**src/rtl/dl_arb_pkg.sv**
```systemverilog
// Shared types and helpers for the dl_rr_arbiter family.
// Holds the arbiter state encoding, pointer sizing and modular index arithmetic.
package dl_arb_pkg;

  typedef enum logic {
    IDLE  = 1'b0,
    OWNED = 1'b1
  } arb_state_e;

  // Width of an index into n requesters; never narrower than one bit.
  function automatic int ptr_width(input int n);
    return (n < 2) ? 1 : $clog2(n);
  endfunction

  function automatic int wrap_add(input int a, input int b, input int n);
    return (a + b) % n;
  endfunction

endpackage

```
**src/rtl/dl_rr_pick.sv**
```systemverilog
// Combinational rotating-priority picker: first unmasked request at or after base.
// Wraps modulo NUM_REQ, so non-power-of-two requester counts are handled.
module dl_rr_pick
  import dl_arb_pkg::*;
#(
  parameter  int NUM_REQ = 4,
  localparam int W       = ptr_width(NUM_REQ)
) (
  input  logic [NUM_REQ-1:0] req,
  input  logic [W-1:0]       base,
  input  logic [NUM_REQ-1:0] mask,
  output logic               found,
  output logic [NUM_REQ-1:0] winner,
  output logic [W-1:0]       winner_idx
);

  logic [W-1:0] cand;

  // NOTE: every variable driven here gets a default first, so no path can
  // leave it unassigned and infer a latch.
  always_comb begin
    found      = 1'b0;
    winner     = '0;
    winner_idx = '0;
    cand       = '0;
    for (int i = 0; i < NUM_REQ; i++) begin
      cand = W'(wrap_add(int'(base), i, NUM_REQ));
      if (!found && req[cand] && !mask[cand]) begin
        found        = 1'b1;
        winner[cand] = 1'b1;
        winner_idx   = cand;
      end
    end
  end

endmodule

```
**src/rtl/dl_rr_arbiter.sv**
```systemverilog
// Round-robin arbiter granting one multi-cycle resource to NUM_REQ requesters.
// Grants are registered and held until last beat, abandon, or the hold limit.
module dl_rr_arbiter
  import dl_arb_pkg::*;
#(
  parameter  int NUM_REQ  = 4,
  parameter  int MAX_HOLD = 8,
  localparam int W        = ptr_width(NUM_REQ)
) (
  input  logic               clk,
  input  logic               rst,
  input  logic [NUM_REQ-1:0] req,
  input  logic [NUM_REQ-1:0] last,
  output logic [NUM_REQ-1:0] gnt,
  output logic [W-1:0]       gnt_idx,
  output logic               gnt_valid,
  output logic               timeout
);

  localparam int            HW       = (MAX_HOLD < 1) ? 1 : $clog2(MAX_HOLD + 1);
  localparam logic [HW-1:0] HOLD_MAX = HW'(MAX_HOLD);

  arb_state_e         state, state_nxt;
  logic [W-1:0]       ptr, ptr_nxt;
  logic [HW-1:0]      hold_cnt, hold_nxt;
  logic [NUM_REQ-1:0] gnt_nxt;
  logic [W-1:0]       idx_nxt;
  logic               timeout_nxt;

  logic               rel_last, rel_abandon, rel_force, release_now;
  logic [W-1:0]       owner_next;
  logic [W-1:0]       pick_base;
  logic [NUM_REQ-1:0] pick_mask;
  logic               pick_found;
  logic [NUM_REQ-1:0] pick_winner;
  logic [W-1:0]       pick_idx;

  // The registered gnt_idx is the owner; gnt doubles as the owner mask.
  assign rel_last    = req[gnt_idx] & last[gnt_idx];
  assign rel_abandon = ~req[gnt_idx];
  assign rel_force   = (MAX_HOLD != 0) && (hold_cnt == HOLD_MAX);
  assign release_now = (state == OWNED) && (rel_last || rel_abandon || rel_force);
  assign owner_next  = W'(wrap_add(int'(gnt_idx), 1, NUM_REQ));
  assign pick_base   = (state == OWNED) ? owner_next : ptr;
  assign pick_mask   = (state == OWNED) ? gnt : '0;

  dl_rr_pick #(.NUM_REQ(NUM_REQ)) u_pick (
    .req        (req),
    .base       (pick_base),
    .mask       (pick_mask),
    .found      (pick_found),
    .winner     (pick_winner),
    .winner_idx (pick_idx)
  );

  // NOTE: sequential state uses non-blocking assignments so every register
  // samples the pre-edge values regardless of process ordering.
  always_ff @(posedge clk or posedge rst) begin
    if (rst) state <= IDLE;
    else     state <= state_nxt;
  end

  always_comb begin
    state_nxt = state;
    case (state)
      IDLE:    if (pick_found) state_nxt = OWNED;
      OWNED:   if (release_now && !pick_found) state_nxt = IDLE;
      default: state_nxt = IDLE;
    endcase
  end

  always_comb begin
    gnt_nxt     = gnt;
    idx_nxt     = gnt_idx;
    ptr_nxt     = ptr;
    hold_nxt    = hold_cnt;
    timeout_nxt = 1'b0;
    case (state)
      IDLE: begin
        if (pick_found) begin
          gnt_nxt  = pick_winner;
          idx_nxt  = pick_idx;
          hold_nxt = HW'(1);
        end
      end
      OWNED: begin
        if (release_now) begin
          ptr_nxt     = owner_next;
          // Only a pure hold-limit release is reported as a timeout.
          timeout_nxt = rel_force && !rel_last && !rel_abandon;
          if (pick_found) begin
            gnt_nxt  = pick_winner;
            idx_nxt  = pick_idx;
            hold_nxt = HW'(1);
          end else begin
            gnt_nxt  = '0;
            idx_nxt  = '0;
            hold_nxt = '0;
          end
        end else if (MAX_HOLD != 0 && hold_cnt != HOLD_MAX) begin
          hold_nxt = hold_cnt + HW'(1);
        end
      end
      default: ;
    endcase
  end

  always_ff @(posedge clk or posedge rst) begin
    if (rst) begin
      ptr       <= '0;
      hold_cnt  <= '0;
      gnt       <= '0;
      gnt_idx   <= '0;
      gnt_valid <= 1'b0;
      timeout   <= 1'b0;
    end else begin
      ptr       <= ptr_nxt;
      hold_cnt  <= hold_nxt;
      gnt       <= gnt_nxt;
      gnt_idx   <= idx_nxt;
      gnt_valid <= |gnt_nxt;
      timeout   <= timeout_nxt;
    end
  end

endmodule

```
**config.mk**
```make
export PLATFORM = asap7
export DESIGN_NAME = dl_rr_arbiter
export DESIGN_NICKNAME = d
export VERILOG_FILES = /design/src/rtl/dl_arb_pkg.sv /design/src/rtl/dl_rr_pick.sv /design/src/rtl/dl_rr_arbiter.sv
export SDC_FILE = /design/constraint.sdc
export NUM_CORES = 1
export LEC_CHECK = 0
export ABC_AREA = 1
export BUFFER_PORTS_ARGS = -buffer_cell BUFx2_ASAP7_75t_R
export CAP_MARGIN = 20
export CORE_MARGIN = 1.5
export CORE_UTILIZATION = 54
export CORNER = WC
export CTS_BUF_LIST = BUFx8_ASAP7_75t_R BUFx16f_ASAP7_75t_R
export DETAILED_ROUTE_END_ITERATION = 6
export GPL_ROUTABILITY_DRIVEN = 0
export PLACE_DENSITY = 0.78
export SYNTH_ARGS = -nofsm -noshare
export SYNTH_HDL_FRONTEND = slang
export SYNTH_SLANG_ARGS = --single-unit
```
**constraint.sdc**
```tcl
# times in ps, capacitances in fF
create_clock -name clk -period 580 [get_ports clk]
set_input_delay 174 -clock clk [delete_from_list [all_inputs] [get_ports clk]]
set_output_delay 174 -clock clk [all_outputs]
set_load 5 [all_outputs]
```
-- Word-level counts from Yosys, hierarchy flattened
Cells that the tools add are included.
Widths: inputs -> output; s select.
- register bits: 15
- output and inout bits: 8
- word-level logic and storage cells: 122
- input bits: 10
- eq/ne operators: 5
- bitwise logic cells: 6
- $lt $le $gt $ge: 9
- $add $sub $neg: 5
- mux-type cells: 60
- reductions and logical operators: 30
- operators by type and width (cell ; count):
    $mux 4 ; 11
    $mux 1 ; 23
    $bmux 1 s2 ; 10
    $mux 2 ; 8
    $pmux 4 s2 ; 2
    $logic_and 1x1->1 ; 15
    $lt 2x3->1 const B ; 5
    $or 4x4->4 ; 3
    $logic_not 1->1 ; 9
    $demux 1 s2 ; 4
    $ge 2x1->1 const B ; 4
    $reduce_and 2->1 ; 3
    $add 2x1->2 const B ; 2
    $add 2x2->2 const B ; 2
    $add 4x1->4 const B ; 1
    $eq 4x4->1 const B ; 1
    $ne 4x4->1 const B ; 1
    $pmux 2 s2 ; 1
    $reduce_or 4->1 ; 1
    $ne 3x1->1 const B ; 1
    $logic_or 1x1->1 ; 2
    $ne 2x1->1 const B ; 1
    $ne 2x2->1 const B ; 1
    $not 1->1 ; 2
    2 further kinds ; 2

-- Longest topological paths before layout
Gate-level depths: netlist (run 1).
- depth in word-level cells: 23
- gate-level depth with buffers: 15
- depth with buffers taken out: 14

-- Modules after synthesis
Synthesis (run 1) repeated with hierarchy kept, for this count alone.
- cell total of the unflattened synthesis: 192
- area total of the unflattened synthesis: 24.567 um^2
- by module, submodules not included (module ; cells an instance ; sequential area each (um^2) ; times used ; area each (um^2)):
    dl_rr_arbiter ; 108 ; 5.686 ; 1 ; 15.207
    dl_rr_pick ; 84 ; 0.000 ; 1 ; 9.360

-- Worst setup path after synthesis (run 1)
Ideal clock, no wire load.
- path kind: register to register
- start point: register state
- end point: register gnt_valid
- clock period less this slack: 638.1 ps
- path slack: -58.1 ps
- required time: 545.0 ps
- buffers on the path: 0
- arrival time: 603.1 ps
- cell stages (with the launch flop): 14
- path through: DFFASRHQNx1 -> NOR2x1 -> INVx2 -> NAND2x2 -> INVx2 -> NOR2x1 -> OAI21x1 -> AOI21x1 -> NAND3x1 -> OAI21x1 -> NAND2x1 -> NAND2x2 -> NOR2x2 -> NAND2x2
- longest elaborated chain between the ends: 22
- ends and longest elaborated chain (item ; RTL line ; text):
    start, declared ; dl_rr_arbiter.sv:23 ; arb_state_e state, state_nxt;
    start signal, assigned ; dl_rr_arbiter.sv:60 ; else state <= state_nxt;
    parallel branches: the longest is 20 deep, another holds $lt 2x3->1 ; - ;
    $pmux 4 s2 (*) ; dl_rr_arbiter.sv:78 ; case (state)
    via gnt_nxt[0] ; dl_rr_arbiter.sv:26 ; logic [NUM_REQ-1:0] gnt_nxt;
    $reduce_or 4->1 (*) ; dl_rr_arbiter.sv:121 ; gnt_valid <= |gnt_nxt;
    end signal, assigned ; dl_rr_arbiter.sv:121 ;
    end, declared ; dl_rr_arbiter.sv:16 ; output logic gnt_valid,
Mark *: on every way through the listed nets, which the timed path passes. The select of a mux whose other input is x is not followed.
A chain may end at the register's enable or synchronous reset.

-- Worst setup path in the final report (run 1)
- start point: register gnt_idx[0]
- end point: register gnt_valid
- longest elaborated chain between the ends: 23
- ends and longest elaborated chain (item ; RTL line ; text):
    start, declared ; dl_rr_arbiter.sv:15 ; output logic [W-1:0] gnt_idx,
    start signal, assigned ; dl_rr_arbiter.sv:120 ; gnt_idx <= idx_nxt;
    parallel branches: the longest is 21 deep, another holds $lt 2x3->1 ; - ;
    $pmux 4 s2 (*) ; dl_rr_arbiter.sv:78 ;
    via gnt_nxt[0] ; dl_rr_arbiter.sv:26 ;
    $reduce_or 4->1 (*) ; dl_rr_arbiter.sv:121 ;
Marks and branches as above.

==> results.txt, run 1 <==
Status = completed
CTS max path bufs = 2
Worst hold stages = 1
Setup WS pre-CTS = -5.713 ps
CP startpoint kind = register
Dpl hpwl = 422.1 um
CTS tree = done
Worst path max stage delay = 116 ps
Max-Cap Viols = 0
CTS root buffer = BUFx8
Syn Area/Cell = 0.1183 um2
Final worst setup slack = 6.755 ps
Slew headroom = 39.56%
Endpoints failing hold = 0
Hold WC Path Type = register to register
Largest delay contributor family on the critical path = simple AND/OR/NAND/NOR gates
Global-route wire length before repair = 800 um
Die area = 92.22 um2
Post-Syn Instances = 199
Worst Skew = 2.569 ps
Req. time, crit path = 616 ps
Drt first-iter violations = 32
Final wirelength = 490 um
Worst Path Arrival = 609 ps
Slew Viols, Final = 0
CTS buffer count = 3
CP endpoint kind = register
Nets = 289
Buffers & Inverters on Critical Path = 2
Row Count = 24
Area share of the leading cell type in the synthesized netlist = 24.15%
Global route overflow = 0
Hold Startpoint = hold_cnt[2]
Critical path depth = 13
N_diodes = 0
Yosys top cell by area = DFFASRHQNx1
Final Cell Area = 30.92 um2
Core ar. = 42.69 um2
Number of global-route vias before repair = 1799
Worst-Skew Late Latency = 63 ps
Port Buffers = 17
Worst path cell trace = BUFx3 -> XOR2x2 -> NOR2x2 -> OAI21x1 -> NAND2x1 -> NAND2x1 -> NAND2x1 -> BUFx3 -> AOI21x1 -> OAI21x1 -> NAND2x2 -> NOR2x2 -> NAND2x2
Max frequency = 1744 MHz
DRT antenna net count = 0
Tmin final = 573.2 ps
Die H = 9.603 um
Post-placement cell area = 29.60 um2
Unrepaired setup endpoints after global routing = yes
Inst Count DP = 314
FF-to-FF Start = gnt_idx[0]
Vias/cell = 5.966
Share of cells above drive strength 1 = 34.89%
CP Class = register to register
Layout area overhead = 31.33%
Clk sink count = 15
Period Utilization, post-route = 98.84%
Die width = 9.603 um
Worst reg2reg path depth = 13
Hold Slack = 98.73 ps
Most frequent cell on the critical path = NAND2x1
Cell area after synthesis = 23.55 um2
Iteration count of the initial detailed-routing pass = 4
Non-filler cells, final = 326
CTS Hold Bufs = 0
GRT Total Usage = 6.801%
Post-synth top flop = DFFASRHQNx1
Worst-path maximum fanout = 5
Vias = 1945
Final setup vio count = 0
Fillers = 254
H-tree depth = 1
DRC violations left = 0
Async S/R FF share, synth = 100.0%
Actual slew at the worst max-slew pin = 193.4 ps
Initial Utilization = 55.16%
Seq cells post-synth = 15
Clock-pin slew on the worst setup and hold paths = 21 ps
Synth area leaders = DFFASRHQNx1 (24%), OAI21x1 (15%), AOI21x1 (11%)
Crit. Startpoint = gnt_idx[0]
Largest net degree at the start of global routing = 16
Register area share after synthesis = 24.15%
CP max-delay cell = DFFASRHQNx1
Post-synthesis cell type count = 26
Ys Warns = 1
Routed WL per cell = 1.503 um
Ports = 18
==> kinds of logic after synthesis <==
| family | Yosys count | synth area share (%) |
|---|---|---|
| xor gates and xnor gates | 3 | 2.043 |
| other | 1 | 0.1858 |
| AOI/OAI and AO/OA | 61 | 29.54 |
| and+or+nand+nor | 82 | 34.98 |
| buffers and inverters | 37 | 9.102 |
| DFF | 15 | 24.15 |
==> timing repair <==
item	4_1_cts	5_1_grt
setup buffers	2	6
gates resized for setup	0	1
pin swaps	1	6
endpoints found under the setup margin	1	4
==> worst reg2reg max path, stage by stage, from the launching register on <==
cell	delay [ps]
DFFASRHQNx1	116
BUFx3	53
XOR2x2	65
NOR2x2	24
OAI21x1	29
NAND2x1	24
NAND2x1	23
NAND2x1	22
BUFx3	31
AOI21x1	47
OAI21x1	40
NAND2x2	32
NOR2x2	23
NAND2x2	18
==> registers in the layout, summed over array words and instances (netlist names) <==
name and flops:
gnt_idx 2, gnt 4, state 1, hold_cnt 4
timeout 1, ptr 2, gnt_valid 1
==> area by class of cell <==
| cell class | count | area (um2) | area share, % |
|---|---|---|---|
| flip-flops and latches | 15 | 5.686 | 18.39 |
| multi-input cells | 146 | 15.79 | 51.06 |
| repair buffers | 66 | 5.205 | 16.83 |
| tie cells | 15 | 0.6561 | 2.122 |
| clock inverters | 1 | 0.08748 | 0.2829 |
| clock buffers | 3 | 0.5249 | 1.697 |
| well taps | 48 | 1.400 | 4.526 |
| inverters | 32 | 1.575 | 5.092 |
==> layer usage <==
metal  global-route usage [%]  vias to the layer above  wire length, um
M1                          -                      786                -
M2                      15.88                     1045              192
M3                      13.99                      104              244
M4                      2.132                       10               47
M5                     0.7062                        0                6
M6                          0                        0                0
M7                          0                        -                0
==> worst paths after layout <==
kind | slack [ps] | end
max | 7 | gnt_valid
min | 99 | hold_cnt[2]
max reg2reg | 7 | gnt_valid
min reg2reg | 99 | hold_cnt[2]
max in group asynchronous | 383 | ptr[1]
min in group asynchronous | 160 | hold_cnt[0]
==> stage by stage <==
| stage | util (%) | setup TNS (ps) |
|---|---|---|
| CTS | 71.11 | 0 |
| global route | 72.44 | -18.13 |
| global placement | 69.33 | -1.323 |
| floorplan | - | -131.7 |
| detailed placement | 69.33 | -5.713 |
| finish | 72.44 | 0 |
==> cell usage in the layout (no fill, tap or decap) <==
cell	n
BUFx2	59
AND3x1	6
DFFASRHQNx1	15
NOR2x2	3
OR3x1	7
INVx8	1
AO21x1	5
OAI21x1	30
NOR3x1	2
TIEHIx1	15
BUFx6f	5
INVx3	2
AOI21x1	22
INVx4	1
XNOR2x2	1
NAND2x2	10
NOR2x1	25
XOR2x2	2
NAND3x1	3
INVx2	1
AND2x4	1
NAND2x1	20
BUFx3	2
OA21x2	1
BUFx8	3
OR2x2	1
AND2x2	4
INVx1	28
AO32x1	3
==> cells in the mapped netlist (2+ instances only) <==
cell type / instances
AND2x2: 5
NOR2x1: 26
AOI21x1: 22
AO32x1: 3
DFFASRHQNx1: 15
NAND2x2: 10
NOR3x1: 2
NAND2x1: 20
AO21x1: 5
OR3x1: 7
AND3x1: 6
BUFx2: 2
NOR2x2: 2
XOR2x2: 2
OAI21x1: 30
INVx2: 2
NAND3x1: 3
INVx1: 28
BUFx3: 2
Power of run 1 is not shown: default switching activity piles up to over one toggle a cycle in this logic, so the estimate is an artifact.
==> run 2: changes to the inputs <==
--- a/config.mk
+++ b/config.mk
@@ -9,12 +9,11 @@
 export BUFFER_PORTS_ARGS = -buffer_cell BUFx2_ASAP7_75t_R
 export CAP_MARGIN = 20
 export CORE_MARGIN = 1.5
-export CORE_UTILIZATION = 54
+export CORE_UTILIZATION = 34
 export CORNER = WC
 export CTS_BUF_LIST = BUFx8_ASAP7_75t_R BUFx16f_ASAP7_75t_R
 export DETAILED_ROUTE_END_ITERATION = 6
 export GPL_ROUTABILITY_DRIVEN = 0
-export PLACE_DENSITY = 0.78
 export SYNTH_ARGS = -nofsm -noshare
 export SYNTH_HDL_FRONTEND = slang
 export SYNTH_SLANG_ARGS = --single-unit
==> run 2 against run 1 <==
Compared with the run above:
- the flow now finishes with violations (negative setup slack)
- global-route usage fell by 1.6 points
- via count fell by 2.2%
- sequential share of layout area is 0.29 points lower
- register-to-register slack worse by 8 ps
- critical path type unchanged
- highest routed layer unchanged
==> results.txt, run 2 (same netlist as run 1, synthesis figures left out) <==
Status = finished with violations (was completed)
Failing checks = negative setup slack
Die area = 128.2 um2 (was 92.22 um2)
Worst Path Arrival = 613 ps (was 609 ps)
Final wirelength = 518 um (was 490 um)
Final worst setup slack = -0.8791 ps (was 6.755 ps)
DRT antenna net count = 0 (unchanged)
Fillers = 384 (was 254)
Commonest non-fill, non-tap cell in the layout = BUFx2 (unchanged)
CP Class = register to register (unchanged)
Largest delay contributor family on the critical path = simple AND/OR/NAND/NOR gates (unchanged)
Endpoints failing hold = 0 (unchanged)
Dpl hpwl = 450 um (was 422.1 um)
Worst Skew = 1.817 ps (was 2.569 ps)
Row Count = 30 (was 24)
Die width = 11.32 um (was 9.603 um)
Hold WC Path Type = register to register (unchanged)
Vias = 1902 (was 1945)
Setup WS pre-CTS = -10.76 ps (was -5.713 ps)
CP max-delay cell = DFFASRHQNx1 (unchanged)
CTS buffer count = 3 (unchanged)
Worst-Skew Late Latency = 61 ps (was 63 ps)
Clk sink count = 15 (unchanged)
Share of cells above drive strength 1 = 34.89% (unchanged)
Final setup vio count = 1 (was 0)
DRC violations left = 0 (unchanged)
CTS max path bufs = 2 (unchanged)
Iteration count of the initial detailed-routing pass = 4 (unchanged)
Global-route wire length before repair = 849 um (was 800 um)
Max-Cap Viols = 0 (unchanged)
Nets = 289 (unchanged)
GRT Total Usage = 5.248% (was 6.801%)
Unrepaired setup endpoints after global routing = yes (unchanged)
Worst path cell trace = BUFx6f -> NOR2x1 -> INVx2 -> NAND2x2 -> BUFx6f -> NOR2x1 -> OAI21x1 -> AOI21x1 -> AND2x2 -> AOI21x1 -> OAI21x1 -> NAND2x2 -> NOR2x2 -> NAND2x2 (was BUFx3 -> XOR2x2 -> NOR2x2 -> OAI21x1 -> NAND2x1 -> NAND2x1 -> NAND2x1 -> BUFx3 -> AOI21x1 -> OAI21x1 -> NAND2x2 -> NOR2x2 -> NAND2x2)
Initial Utilization = 35.19% (was 55.16%)
Global route overflow = 0 (unchanged)
Ports = 18 (unchanged)
Die H = 11.32 um (was 9.603 um)
CTS tree = done (unchanged)
Drt first-iter violations = 28 (was 32)
Inst Count DP = 332 (was 314)
CP startpoint kind = register (unchanged)
Slew Viols, Final = 0 (unchanged)
Number of global-route vias before repair = 1768 (was 1799)
H-tree depth = 1 (unchanged)
Worst path max stage delay = 91 ps (was 116 ps)
Max frequency = 1722 MHz (was 1744 MHz)
Core ar. = 66.92 um2 (was 42.69 um2)
Req. time, crit path = 612 ps (was 616 ps)
CTS root buffer = BUFx8 (unchanged)
CP endpoint kind = register (unchanged)
Core Util, Final = 46.95% (was 72.44%)
Worst-path maximum fanout = 6 (was 5)
Port Buffers = 17 (unchanged)
Most frequent cell on the critical path = NAND2x2 (was NAND2x1)
Top flop regs = gnt x4, hold_cnt x4 (unchanged)
Clock-pin slew on the worst setup and hold paths = 19 ps (was 21 ps)
Layout area overhead = 33.43% (was 31.33%)
Actual slew at the worst max-slew pin = 194.2 ps (was 193.4 ps)
Routed WL per cell = 1.533 um (was 1.503 um)
Buffers & Inverters on Critical Path = 3 (was 2)
Tmin final = 580.9 ps (was 573.2 ps)
Commonest cells after routing, fill and taps aside = BUFx2 (55), OAI21x1 (30), INVx1 (29) (was BUFx2 (59), OAI21x1 (30), INVx1 (28))
Largest net degree at the start of global routing = 16 (unchanged)
Non-filler cells, final = 338 (was 326)
N_diodes = 0 (unchanged)
Period Utilization, post-route = 100.2% (was 98.84%)
Slew headroom = 39.31% (was 39.56%)
Vias/cell = 5.627 (was 5.966)
run 2: cell count changes in the layout (fill, tap and decap cells not counted):
| cell | change |
|---|---|
| NAND2x1 | -2 |
| BUFx6f | +1 |
| NAND2x2 | +2 |
| NOR2x1 | +1 |
| NOR2x2 | -1 |
| BUFx3 | +3 |
| BUFx2 | -4 |
| INVx3 | -1 |
| INVx1 | +1 |
run 2: layout make-up:
| cell class | count | area, um2 | area share (%) |
|---|---|---|---|
| Tie cell | 15 | 0.6561 | 2.088 |
| Multi-Input combinational cell | 146 | 15.85 | 50.44 |
| Sequential cell | 15 | 5.686 | 18.10 |
| Clock inverter | 1 | 0.04374 | 0.1392 |
| Timing Repair Buffer | 66 | 5.322 | 16.94 |
| Inverter | 32 | 1.589 | 5.058 |
| Clock buffer | 3 | 0.5249 | 1.671 |
| Tap cell | 60 | 1.750 | 5.568 |
run 2: path summary, 6_finish.rpt:
| kind | cells after the start | end | startpoint | slack (ps) |
|---|---|---|---|---|
| min | 1 | hold_cnt[2] | hold_cnt[2] | 95 |
| min reg2reg | 1 | hold_cnt[2] | hold_cnt[2] | 95 |
| max reg2reg | 14 | gnt_valid | state | -0.9 |
| max in group asynchronous | 2 | ptr[0] | rst | 382 |
| min in group asynchronous | 2 | hold_cnt[1] | rst | 164 |
| max | 14 | gnt_valid | state | -0.9 |
run 2: metrics by stage:
| stage | cell area, um2 | setup TNS, ps | hold slack [ps] |
|---|---|---|---|
| final | 31.42 | -0.8791 | 94.92 |
| after global routing | 31.42 | -21.58 | 97.96 |
| after CTS | 31.32 | 0 | 95.87 |
| after detailed placement | 30.47 | -10.76 | 95.72 |
| after global placement | 30.47 | -3.073 | 94.78 |
| after floorplan | 24.23 | -131.7 | 90.32 |
run 2: timing repair:
item,in CTS,in global routing
setup buffers,2,0
hold buffers,0,0
gates resized for setup,1,4
pin swaps,3,0
setup endpoints to repair,1,3
run 2: layer usage:
layer	GRT usage (%)	up-vias	routed length [um]
M6	0	0	0
M5	1.089	0	9
M2	12.64	1032	223
M3	10.36	77	251
M7	0	-	0
M4	1.309	7	34
M1	-	786	-
Power of run 2 is left out for the same reason.
